[config.mk]
export PLATFORM = ihp-sg13g2
export DESIGN_NAME = io_uart_arbiter
export DESIGN_NICKNAME = d
export VERILOG_FILES = /design/src/rtl/io_pkg.sv /design/src/rtl/io_txfifo.sv /design/src/rtl/io_uart_arbiter.sv
export SDC_FILE = /design/constraint.sdc
export NUM_CORES = 1
export LEC_CHECK = 0
export BUFFER_PORTS_ARGS = -buffer_cell sg13g2_buf_2
export CORE_MARGIN = 25
export CORE_UTILIZATION = 59
export CTS_BUF_LIST = sg13g2_buf_8
export DETAILED_ROUTE_END_ITERATION = 8
export GPL_TIMING_DRIVEN = 0
export PLACE_DENSITY = 0.93
export SYNTH_ARGS = -nofsm -noshare
export SYNTH_HDL_FRONTEND = slang
export SYNTH_SLANG_ARGS = --single-unit
[constraint.sdc]
create_clock -name clk -period 1.4 [get_ports clk]
set_input_delay 0 -clock clk [delete_from_list [all_inputs] [get_ports clk]]
set_output_delay 0 -clock clk [all_outputs]
set_load 0.01 [all_outputs]
[src/rtl/io_pkg.sv]
// Shared IO decode and status-word bit positions for the UART console arbiter.
// Word-address bits are decoded independently, so one access may hit several.
package io_pkg;

    localparam int unsigned IO_UART_DAT  = 1;
    localparam int unsigned IO_UART_STAT = 2;
    localparam int unsigned IO_HALT      = 3;

    localparam int unsigned ST_FULL = 9;
    localparam int unsigned ST_OVF  = 10;

endpackage

[src/rtl/io_txfifo.sv]
// Per-port byte FIFO feeding the round-robin UART arbiter.
// Single clock, first-word-fall-through read port, occupancy counter 0..DEPTH.
module io_txfifo #(
    parameter  int unsigned DEPTH = 16,
    localparam int unsigned CW    = $clog2(DEPTH) + 1
) (
    input  logic          clk,
    input  logic          resetn,
    input  logic          push,
    input  logic [7:0]    din,
    input  logic          pop,
    output logic [7:0]    dout,
    output logic [CW-1:0] count,
    output logic          full,
    output logic          empty
);

    localparam int unsigned AW = $clog2(DEPTH);

    logic [7:0]    mem [DEPTH];
    logic [AW-1:0] wr_ptr;
    logic [AW-1:0] rd_ptr;
    logic          do_push;
    logic          do_pop;

    assign full    = (count == CW'(DEPTH));
    assign empty   = (count == '0);
    assign do_push = push & ~full;
    assign do_pop  = pop & ~empty;
    assign dout    = mem[rd_ptr];

    // Pointers are log2(DEPTH) wide, so they wrap modulo DEPTH on their own.
    always_ff @(posedge clk or negedge resetn) begin
        if (!resetn) begin
            wr_ptr <= '0;
            rd_ptr <= '0;
            count  <= '0;
        end else begin
            if (do_push) wr_ptr <= wr_ptr + 1'b1;
            if (do_pop)  rd_ptr <= rd_ptr + 1'b1;
            count <= count + CW'(do_push) - CW'(do_pop);
        end
    end

    always_ff @(posedge clk) begin
        if (do_push) mem[wr_ptr] <= din;
    end

endmodule

[src/rtl/io_uart_arbiter.sv]
// Per-hart UART TX FIFOs drained round-robin into one valid/ready byte stream,
// with per-port status readback, sticky overflow flags and drain-before-halt.
module io_uart_arbiter
    import io_pkg::*;
#(
    parameter int unsigned NPORTS = 2,
    parameter int unsigned DEPTH  = 16
) (
    input  logic                 clk,
    input  logic                 resetn,
    input  logic [NPORTS-1:0]    io_wr,
    input  logic [NPORTS*32-1:0] io_addr,
    input  logic [NPORTS*32-1:0] io_wdata,
    output logic [NPORTS*32-1:0] io_rdata,
    output logic [7:0]           uart_data,
    output logic                 uart_valid,
    input  logic                 uart_ready,
    output logic [NPORTS-1:0]    ovf,
    output logic                 halt
);

    localparam int unsigned CW = $clog2(DEPTH) + 1;
    localparam int unsigned PW = (NPORTS > 1) ? $clog2(NPORTS) : 1;

    logic [NPORTS-1:0] dat_wr;
    logic [NPORTS-1:0] stat_wr;
    logic [NPORTS-1:0] halt_wr;
    logic [NPORTS-1:0] push;
    logic [NPORTS-1:0] pop;
    logic [NPORTS-1:0] full;
    logic [NPORTS-1:0] empty;
    logic [7:0]        dout  [NPORTS];
    logic [CW-1:0]     count [NPORTS];

    logic [PW-1:0] rr;
    logic [PW-1:0] gnt;
    logic          any_ne;
    logic          load;
    logic          halt_pend;

    for (genvar p = 0; p < NPORTS; p++) begin : g_port
        logic [13:0] wa;

        assign wa         = io_addr[32*p+15 : 32*p+2];
        assign dat_wr[p]  = io_wr[p] & wa[IO_UART_DAT];
        assign stat_wr[p] = io_wr[p] & wa[IO_UART_STAT];
        assign halt_wr[p] = io_wr[p] & wa[IO_HALT];
        assign push[p]    = dat_wr[p] & ~full[p];
        assign pop[p]     = load & (gnt == PW'(p));

        assign io_rdata[32*p +: 32] = wa[IO_UART_STAT]
            ? {21'b0, ovf[p], full[p], 1'b0, 8'(count[p])}
            : '0;

        io_txfifo #(
            .DEPTH(DEPTH)
        ) u_fifo (
            .clk    (clk),
            .resetn (resetn),
            .push   (push[p]),
            .din    (io_wdata[32*p +: 8]),
            .pop    (pop[p]),
            .dout   (dout[p]),
            .count  (count[p]),
            .full   (full[p]),
            .empty  (empty[p])
        );
    end

    // Search starts one past the last grant, so the previous winner is tried last.
    always_comb begin
        int unsigned idx;
        logic [PW-1:0] idx_p;
        idx    = 0;
        idx_p  = '0;
        gnt    = rr;
        any_ne = 1'b0;
        for (int unsigned i = 1; i <= NPORTS; i++) begin
            idx   = (int'(rr) + i) % NPORTS;
            idx_p = PW'(idx);
            if (!any_ne && !empty[idx_p]) begin
                gnt    = idx_p;
                any_ne = 1'b1;
            end
        end
        load = any_ne & (~uart_valid | uart_ready);
    end

    // A write to a full FIFO beats a same-cycle status-write clear.
    always_ff @(posedge clk or negedge resetn) begin
        if (!resetn) begin
            ovf <= '0;
        end else begin
            ovf <= (ovf & ~stat_wr) | (dat_wr & full);
        end
    end

    always_ff @(posedge clk or negedge resetn) begin
        if (!resetn) begin
            uart_data  <= '0;
            uart_valid <= 1'b0;
            rr         <= PW'(NPORTS - 1);
        end else if (load) begin
            uart_data  <= dout[gnt];
            uart_valid <= 1'b1;
            rr         <= gnt;
        end else if (uart_valid && uart_ready) begin
            uart_valid <= 1'b0;
        end
    end

    always_ff @(posedge clk or negedge resetn) begin
        if (!resetn) begin
            halt_pend <= 1'b0;
            halt      <= 1'b0;
        end else begin
            if (|halt_wr) halt_pend <= 1'b1;
            if (halt_pend && (&empty) && !uart_valid) halt <= 1'b1;
        end
    end

endmodule

# Yosys cells after proc, flatten, opt, wreduce, memory -nomap -nowiden
# Memories as Yosys holds them, arrays and structs flattened.
# Index checks and enable logic that the tools add are counted.
# classes
n_addsub,10
n_lt_le_gt_ge,3
n_eq_ne,2
muxes,19
bitwise,27
n_reduce_logical,11
# ops
op,n
2-to-1 mux 8 bit,3
2-to-1 mux 11 bit,2
"adder 4 x 1 -> 4 bit, second input constant",4
bitwise AND 1 bit,15
2-to-1 mux 1 bit,14
adder 5 x 1 -> 5 bit,2
"equality test 5 bit, second input constant",2
zero test 5 bit,2
subtractor 5 x 1 -> 5 bit,2
inverter 1 bit,6
bitwise AND 2 bit,2
logical AND 1 bit,4
"< comparator 1 x 2 -> 1 bit, second input constant",2
"adder 1 bit, second input constant",2
">= comparator 2 bit, second input constant",1
zero test 1 bit,2
inverter 1 -> 2 bit,1
inverter 2 bit,1
bitwise OR 2 bit,1
AND reduction 2 bit,1
nonzero test 2 bit,1
OR reduction 2 bit,1
bitwise OR 1 bit,1
# word_totals
ff_bits,40
ramBits,256
inputBits,133
n_memories,2
# mem_list
memory,words,width,rd,rd_clocked_by_memory_dff,wr,line_no,rtl
g_port[0].u_fifo.mem,16,8,1,0,1,io_txfifo.sv:20,logic [7:0] mem [DEPTH];
g_port[1].u_fifo.mem,16,8,1,0,1,io_txfifo.sv:20,

# Depth between registers and ports, before layout
# Gate-level depths: netlist of run 1.
# logic_depth
word_depth,10
mapped_depth,9
mapped_depth_nobuf,5

# By module
# A second synthesis of run 1 with hierarchy kept.
# hier_totals
cells_unflattened,1081
hier_area_um2,27162.7
# by_module_without_submodules
module,instances,cells_each,area_per_inst_um2
io_txfifo at g_port[1].u_fifo,1,467,12718.8
io_txfifo at g_port[0].u_fifo,1,491,12716.6
io_uart_arbiter,1,123,1727.3

# Worst setup path after synthesis of run 1
# No wires, ideal clock.
# synth_path
kind,flip-flop to flip-flop
from,register g_port[0].u_fifo.count[2]
to,memory g_port[0].u_fifo.mem[7][1]
setup_ps,123
arrival_time_ps,1142
required_ps,1277
path_slack_ps,135
stages_incl_launch_ff,9
synth_period_minus_slack_ps,1265
cell_sequence,dfrbpq_1 -> buf_8 -> nor4_2 -> a21oi_2 -> nand3_1 -> buf_4 -> nand2b_2 -> buf_8 -> mux2_2
# synth_between
elab_chain_cells,6
# synth_lines
item,line_no,rtl
start: declaration,io_txfifo.sv:13,"output logic [CW-1:0] count,"
start signal: assignment,io_txfifo.sv:41,count <= count + CW'(do_push) - CW'(do_pop);
equality test 5 bit (*),io_txfifo.sv:26,assign full = (count == CW'(DEPTH));
inverter 1 bit (*),"io_txfifo.sv:28, io_uart_arbiter.sv:48",
bitwise AND 1 bit,io_uart_arbiter.sv:48,assign push[p] = dat_wr[p] & ~full[p];
bitwise AND 1 bit (*),io_txfifo.sv:28,assign do_push = push & ~full;
2-to-1 mux 1 bit (*),io_txfifo.sv:46,if (do_push) mem[wr_ptr] <= din;
2-to-1 mux 1 bit (implied by the code) (*),io_txfifo.sv:46,
end: declaration,io_txfifo.sv:20,
# Mark *: on every way between the ends. The rest lies on a longest branch, timed or not.

# Worst setup path in the final report of run 1
# layout_path
from,register g_port[1].u_fifo.count[1]
to,register uart_data[4]
# layout_between
elab_chain_cells,10
word_cells_on_any_way,16
classes_between,mux: 11; bitwise: 2; reduce/logical: 3
# layout_lines
item,line_no,rtl
start: declaration,io_txfifo.sv:13,
start signal: assignment,io_txfifo.sv:41,
zero test 5 bit (*),io_txfifo.sv:27,assign empty = (count == '0);
2-to-1 mux 1 bit (implied by the code) (2 in series),io_uart_arbiter.sv:81,if (!any_ne && !empty[idx_p]) begin
zero test 1 bit,io_uart_arbiter.sv:81,
logical AND 1 bit,io_uart_arbiter.sv:81,
2-to-1 mux 1 bit,io_uart_arbiter.sv:81,
inverter 1 -> 2 bit (implied by the code),io_uart_arbiter.sv:104,uart_data <= dout[gnt];
2-to-1 mux 8 bit (implied by the code) (3 in series),io_uart_arbiter.sv:104,
end signal: assignment,io_uart_arbiter.sv:104,
end: declaration,io_uart_arbiter.sv:15,"output logic [7:0] uart_data,"
# Mark *: on every way between the ends. The rest lies on a longest branch, timed or not. The select of a mux whose other input is x is not followed.
# A chain may end at the register's enable or synchronous reset.

==> summary.txt, run 1 <==
STA
  – Minimum clock period: 1410 ps
  – Setup violators final: 1
  – Worst slew pin tran: 331 ps
  – WHS: 63.4 ps
  – Setup ws final: -6.92 ps
  – Final hold violation count: 0
  – Slew Viols, Final: 0
  – Final worst-path cycle share: 1.00
  – Max-fanout violation count: 0
  – Worst Skew: 12.6 ps
  – RSZ-0062 raised after global routing: true
  – Setup_tns: -6.92 ps
  – Slew HR: 0.868
  – Max Fclk: 711 MHz

Clock tree
  – Clock Path Buffers: 3
  – Worst-Skew Late Latency: 290 ps
  – Root buf cell: buf_8
  – CTS Buf Count: 46
  – CTS tree: done
  – H-tree Lvls: 3
  – Clock sinks: 296
  – Clock-pin slew on the worst setup and hold paths: 30 ps

Logic synthesis
  – Post-Syn Instances: 1024
  – #FFs+latches synth: 296
  – Synth Warn #: 1
  – Sequential share of the synthesized area: 0.559
  – Post-synth top flop: dfrbpq_1
  – Mapped cell area: 25900 um2
  – Number of library cell types mapped by synthesis: 37
  – Post-synthesis area per instance: 25.3 um2

Layout
  – Fin area: 31100 um2
  – Fraction of layout cells with a size suffix above 1: 0.152
  – Inserted Diodes: 0
  – Area growth syn-to-layout: 19.8%
  – Final net count: 1625

Pwr
  – PD cells: 1030 nW/um2
  – Worst vdd ir: 8.31 mV
  – Leak: 1040 nW

Place
  – Port bufs: 34
  – Final GP Congestion: 0.546
  – Placed cell areas: 28800 um2
  – Dpl ws: -617 ps
  – Dpl hpwl: 36.7 mm

Die
  – Initial core utilization: 0.598
  – DIE HEIGHT: 260 um
  – Floorplan Core Area: 43400 um2
  – Tapcell Cnt: 0
  – Die area: 67400 um2
  – Die Wd: 260 um
  – # IOs: 209
  – Row count: 55

Global route
  – Number of global-route vias before repair: 9523
  – Largest net degree at the start of global routing: 9
  – Antenna violations before repair: 0
  – First-pass GRT wire length: 75.5 mm
  – Total Routing Usage GR: 0.0965
  – GR Overflow Total: 0

Detailed routing
  – First DRT Iteration DRCs: 561
  – DR vias/cell: 6.23
  – Drt wl/cell: 35.1 um
  – WL final: 52.4 mm
  – Antenna viol nets, final: 0
  – Residual DRC count: 0
  – Via count: 9304
  – First drt pass iteration count: 5

Outcome
  – Violated checks: setup timing
  – Status: complete, but fails checks

Critical path
  – Critical path startpoint category: register
  – Reg2reg setup slack: -7 ps
  – WS Path Type: reg -> reg
  – Crit path required time: 1570 ps
  – Crit path max fanout: 8
  – Crit path capture type: register
  – Critical Path AT: 1570 ps

Job
  – Max-Cap Viols: 0

Min path
  – Worst hold path type: in -> reg
-- cell families (layout without fill, tap and decap cells) --
family / count (synthesis) / after routing / synth area share
multiplexers: 328 / 328 / 0.283
flip-flops: 296 / 296 / 0.559
buffers and inverters: 170 / 335 / 0.0676
AND/OR/NAND/NOR: 153 / 153 / 0.0547
AO/OA/AOI/OAI: 49 / 49 / 0.0205
XOR/XNOR: 26 / 26 / 0.0145
other: 2 / 306 / 0.000559
-- power breakdown --
group / internal, mW / switching, mW
Clock: 2.58 / 2.12
Combinational: 5.71 / 3.81
Sequential: 16.4 / 1.41
Total: 24.7 / 7.34
-- flip-flops by register name (all words and copies together), names as in the netlist --
| name | cells |
|---|---|
| g_port.u_fifo.wr_ptr | 8 |
| g_port.u_fifo.mem | 256 |
| g_port.u_fifo.rd_ptr | 8 |
| halt_pend | 1 |
| uart_data | 8 |
| uart_valid | 1 |
| halt | 1 |
| g_port.u_fifo.count | 10 |
| rr | 1 |
| ovf | 2 |
-- worst max-delay path, cell delays in order (launching register included) --
cell and delay [ps]:
dfrbpq_1 190, buf_8 90, or4_1 270, o21ai_1 200
nor2_2 160, buf_8 130, o21ai_1 100, and3_1 160
-- routing by layer --
layer,up-vias,wire (um),global-route usage
Metal5,-,5,0
Metal4,2,2370,0.00253
Metal3,299,20800,0.139
Metal2,4459,29300,0.257
Metal1,4544,-,-
-- cell usage in the layout (no fill, tap or decap), drive strengths merged --
cell type    instances
nor4                 5
a21oi                8
mux4                68
nor2                12
a22oi               25
or2                  2
xnor2               21
and4                 3
dlygate4sd2          1
nand2b              11
nand2               45
and2                24
dlygate4sd3         21
nor2b               11
and3                 6
tiehi              256
xor2                 5
buf                305
mux2               260
nor3                 9
a21o                 7
tielo               50
nand3               21
o21ai                7
inv                  8
a221oi               2
or4                  2
nand4                2
dfrbpq             296
-- per-stage QoR --
step           utilization  std cells  power, mW
5_1_grt              0.716       1493       33.1
3_5_place_dp         0.663       1409       26.4
2_1_floorplan            -       1328       24.0
3_3_place_gp         0.656       1362       25.7
4_1_cts              0.706       1485       31.4
6_report             0.716       1493       32.0
-- path summary, 6_finish.rpt --
path,start,cells after the start,end
max in group asynchronous,resetn,4,g_port[1].u_fifo.count[0]
hold / removal,io_addr[35],4,ovf[1]
min in group asynchronous,resetn,2,g_port[1].u_fifo.rd_ptr[1]
setup reg to reg,g_port[1].u_fifo.count[1],7,uart_data[4]
hold reg to reg,halt,1,halt
setup / recovery,g_port[1].u_fifo.count[1],7,uart_data[4]
-- cells in the mapped netlist (all sizes together), types with 2 or more instances --
cell type	n	area share
mux2	260	0.18
a21o	7	0.0034
nor4	5	0.0034
o21ai	7	0.0024
or4	2	0.0011
and4	3	0.0017
nor2b	11	0.0038
nand2b	11	0.0045
and3	6	0.0029
a21oi	8	0.0030
a22oi	25	0.010
a221oi	2	0.0011
buf	161	0.065
nand4	2	0.00084
nand3	21	0.0073
or2	2	0.00077
nand2	45	0.013
xnor2	21	0.012
dfrbpq	296	0.56
and2	24	0.0084
mux4	68	0.10
nor3	9	0.0040
inv	8	0.0017
xor2	5	0.0028
nor2	12	0.0034
-- cell type report --
type	count	area, um2
plain buffers	156	1950
repair buffers	122	1480
clock buffers	49	1160
multi-input cells	556	9730
flip-flops and latches	296	14500
tie cells	306	2220
fillers	1612	12300
inverters	8	43.5
-- timing repair --
item | 4_1_cts | 5_1_grt
hold endpoints to repair | 87 | 1
setup buffers | 9 | 12
endpoints found under the setup margin | 207 | 269
hold buffers | 20 | 1
resized for setup | 61 | 59
pin swaps | 7 | 29
No activity file was read; power rests on OpenSTA's default activity.
==> run 2, diff against run 1 <==
- PLACE_DENSITY: 0.93 -> 0.92
- SYNTH_HIERARCHICAL: default -> 1
==> summary.txt, run 2 <==
Die
  – Floorplan Core Area: 45300 um2 (+4.4%)
  – DIE HEIGHT: 265 um (+1.9%)
  – Row count: 56 (+1.8%)
  – # IOs: 209 (unchanged)
  – Tapcell Cnt: 0 (unchanged)
  – Die area: 70000 um2 (+3.8%)
  – Die Wd: 265 um (+1.9%)
  – Initial core utilization: 0.599 (+0.00171)

Min path
  – Worst hold path type: in -> reg

Logic synthesis
  – Post-synthesis area per instance: 25.1 um2 (-0.83%)
  – Sequential share of the synthesized area: 0.534 (-0.0251)
  – Yosys top cell area share: 0.534 (-0.0251)
  – Synth top cells by count: dfrbpq_1 (296), mux2_1 (261), buf_1 (69), mux4_1 (62), buf_8 (43)
  – Post-synth top area cell: dfrbpq_1
  – Mapped cell area: 27200 um2 (+4.7%)
  – Synth Warn #: 5 (+4)
  – Most frequent cell after synthesis: dfrbpq_1
  – Post-synth top flop: dfrbpq_1
  – #FFs+latches synth: 296 (unchanged)
  – Ranking of synthesized cells by area: dfrbpq_1 (53%), mux2_1 (17%), mux4_1 (8.7%)
  – Number of library cell types mapped by synthesis: 36 (-2.7%)
  – Post-Syn Instances: 1081 (+5.6%)

Layout
  – Inserted Diodes: 0 (unchanged)
  – Largest Register: g_port.u_fifo/mem
  – Final Non-Filler Cells: 1605 (+7.5%)
  – Filler cells: 1663 (+3.2%)
  – Max reg flops: 256 (unchanged)
  – Area growth syn-to-layout: 20.7%
  – Final net count: 1737 (+6.9%)
  – Leading cell type in the layout, fill and taps excluded: dfrbpq_1
  – Largest regs: g_port.u_fifo/mem (256), g_port.u_fifo/count (10)
  – Fraction of layout cells with a size suffix above 1: 0.181 (+0.0293)
  – Most frequent cells in the layout: dfrbpq_1 (286), mux2_1 (261), tiehi (256)

Global route
  – Total Routing Usage GR: 0.101 (+0.00414)
  – Number of global-route vias before repair: 10100 (+6.2%)
  – First-pass GRT wire length: 80.3 mm (+6.4%)
  – Largest net degree at the start of global routing: 9 (unchanged)
  – GR Overflow Total: 0 (unchanged)
  – Antenna violations before repair: 0 (unchanged)

Detailed routing
  – Drt wl/cell: 36.6 um (+4.2%)
  – Residual DRC count: 0 (unchanged)
  – First drt pass iteration count: 5 (unchanged)
  – Via count: 10400 (+11%)
  – First DRT Iteration DRCs: 750 (+34%)
  – DR vias/cell: 6.46 (+3.6%)
  – Antenna viol nets, final: 0 (unchanged)
  – WL final: 58.7 mm (+12%)

Critical path
  – Reg2reg setup slack: -360 ps (-350 ps)
  – Crit-path slowest cell: dfrbpq_2
  – Critical path startpoint category: register
  – Buf/Inv on CP: 7 (+5)
  – Critical Path AT: 1930 ps (+360 ps)
  – CP cell instances: buf_8 > or4_1 > buf_8 > buf_8 > nor2_2 > nor2_2 > o21ai_1 > buf_8 > buf_16 > buf_16 > nor4_2 > buf_8 > mux2_1
  – Crit path max fanout: 8 (unchanged)
  – WS Path Type: reg -> reg
  – Crit path capture type: register
  – Crit-path leading delay family: buffers and inverters
  – Top cell by count, worst path: buf_8
  – Worst stage delay on the critical path: 210 ps (-60 ps)
  – Crit path required time: 1570 ps (about the same)

Clock tree
  – Clock Path Buffers: 3 (unchanged)
  – Root buf cell: buf_8
  – Worst-Skew Late Latency: 290 ps (about the same)
  – CTS tree: done
  – Clock sinks: 296 (unchanged)
  – Clock-pin slew on the worst setup and hold paths: 40 ps (about the same)
  – CTS Buf Count: 46 (unchanged)
  – H-tree Lvls: 3 (unchanged)

Place
  – Port bufs: 36 (+5.9%)
  – Placed Cells: 1480 (+5.0%)
  – Final GP Congestion: 0.474 (-13%)
  – Dpl hpwl: 37.1 mm (+0.91%)

STA
  – Minimum clock period: 1760 ps (+354 ps)
  – Max-fanout violation count: 0 (unchanged)
  – Final hold violation count: 0 (unchanged)
  – Max Fclk: 568 MHz (-20%)
  – Slew HR: 0.819 (-0.0484)
  – Slew Viols, Final: 0 (unchanged)
  – Final worst-path cycle share: 1.26 (+0.253)
  – RSZ-0062 raised after global routing: true
  – Worst slew pin tran: 453 ps (+121 ps)
  – Setup violators final: 285 (+284)
  – Setup ws final: -361 ps (-354 ps)
  – Worst Skew: 13.7 ps (+1.05 ps)
  – Setup_tns: -63370 ps (-63370 ps)

Pwr
  – Leak: 1080 nW (+3.8%)
  – PD cells: 996 nW/um2 (-3.3%)
  – Worst vdd ir: 10.6 mV (+28%)

Job
  – Max-Cap Viols: 0 (unchanged)

Outcome
  – Status: complete, but fails checks
  – Violated checks: setup timing
## run 2: cell type report
| type | count | area [um2] | area share |
|---|---|---|---|
| Clock buffer | 49 | 1160 | 0.0352 |
| Inverter | 14 | 99.8 | 0.00304 |
| Multi-Input combinational cell | 606 | 10300 | 0.314 |
| Buffer | 151 | 2250 | 0.0686 |
| Tie cell | 306 | 2220 | 0.0677 |
| Sequential cell | 296 | 14500 | 0.443 |
| Timing Repair Buffer | 183 | 2240 | 0.0682 |
## run 2: power breakdown
part	total, mW	switching [mW]	internal (mW)
clock network	4.75	2.17	2.58
registers	17.5	1.35	16.1
logic	10.4	4.35	6.08
total	32.7	7.87	24.8
## run 2: final timing paths
kind	endpoint	from	cells after the start
min in group asynchronous	g_port[0].u_fifo/wr_ptr[3]	resetn	2
min reg2reg	halt_pend	halt_pend	1
min	ovf[0]	io_addr[4]	4
max	g_port[1].u_fifo/mem[2][7]	g_port[1].u_fifo/count[1]	13
max reg2reg	g_port[1].u_fifo/mem[2][7]	g_port[1].u_fifo/count[1]	13
max in group asynchronous	g_port[1].u_fifo/count[3]	resetn	5
## run 2: cells by family after synthesis
group | Yosys count | share of synthesized area
compound gates | 52 | 0.0208
xor+xnor | 24 | 0.0128
buf+inv | 176 | 0.0886
flops | 296 | 0.534
mux | 341 | 0.275
other cells | 3 | 0.000802
simple gates | 189 | 0.0685
## run 2: per-layer routing
layer | track usage | routed length [um]
Metal2 | 0.277 | 33600
Metal3 | 0.133 | 20700
Metal4 | 0.00890 | 4420
Metal5 | 0 | 7
## run 2: tightest hold or removal path: cells and delay by family
family,cells,cell delay (ps)
buffers and inverters,1,100
and+or+nand+nor,2,130
AOI/OAI and AO/OA,1,50
## run 2: through the flow
step | utilization | area [um2] | setup slack [ps] | power (mW) | hold WS, ps
floorplan | - | 29400 | -128 | 24.2 | 70.7
global route | 0.724 | 32800 | -432 | 33.7 | 29.8
finish | 0.724 | 32800 | -361 | 32.7 | 33.6
detailed placement | 0.666 | 30200 | -774 | 26.6 | 202
global placement | 0.656 | 29700 | -307 | 25.9 | 194
CTS | 0.715 | 32400 | -251 | 31.8 | 92.5
## run 2: timing repair
action / 4_1_cts / 5_1_grt
hold endpoints to repair: 100 / 1
setup buffers: 36 / 35
pin swaps: 33 / 22
resized for setup: 109 / 42
endpoints found under the setup margin: 291 / 292
hold buffers: 26 / 1
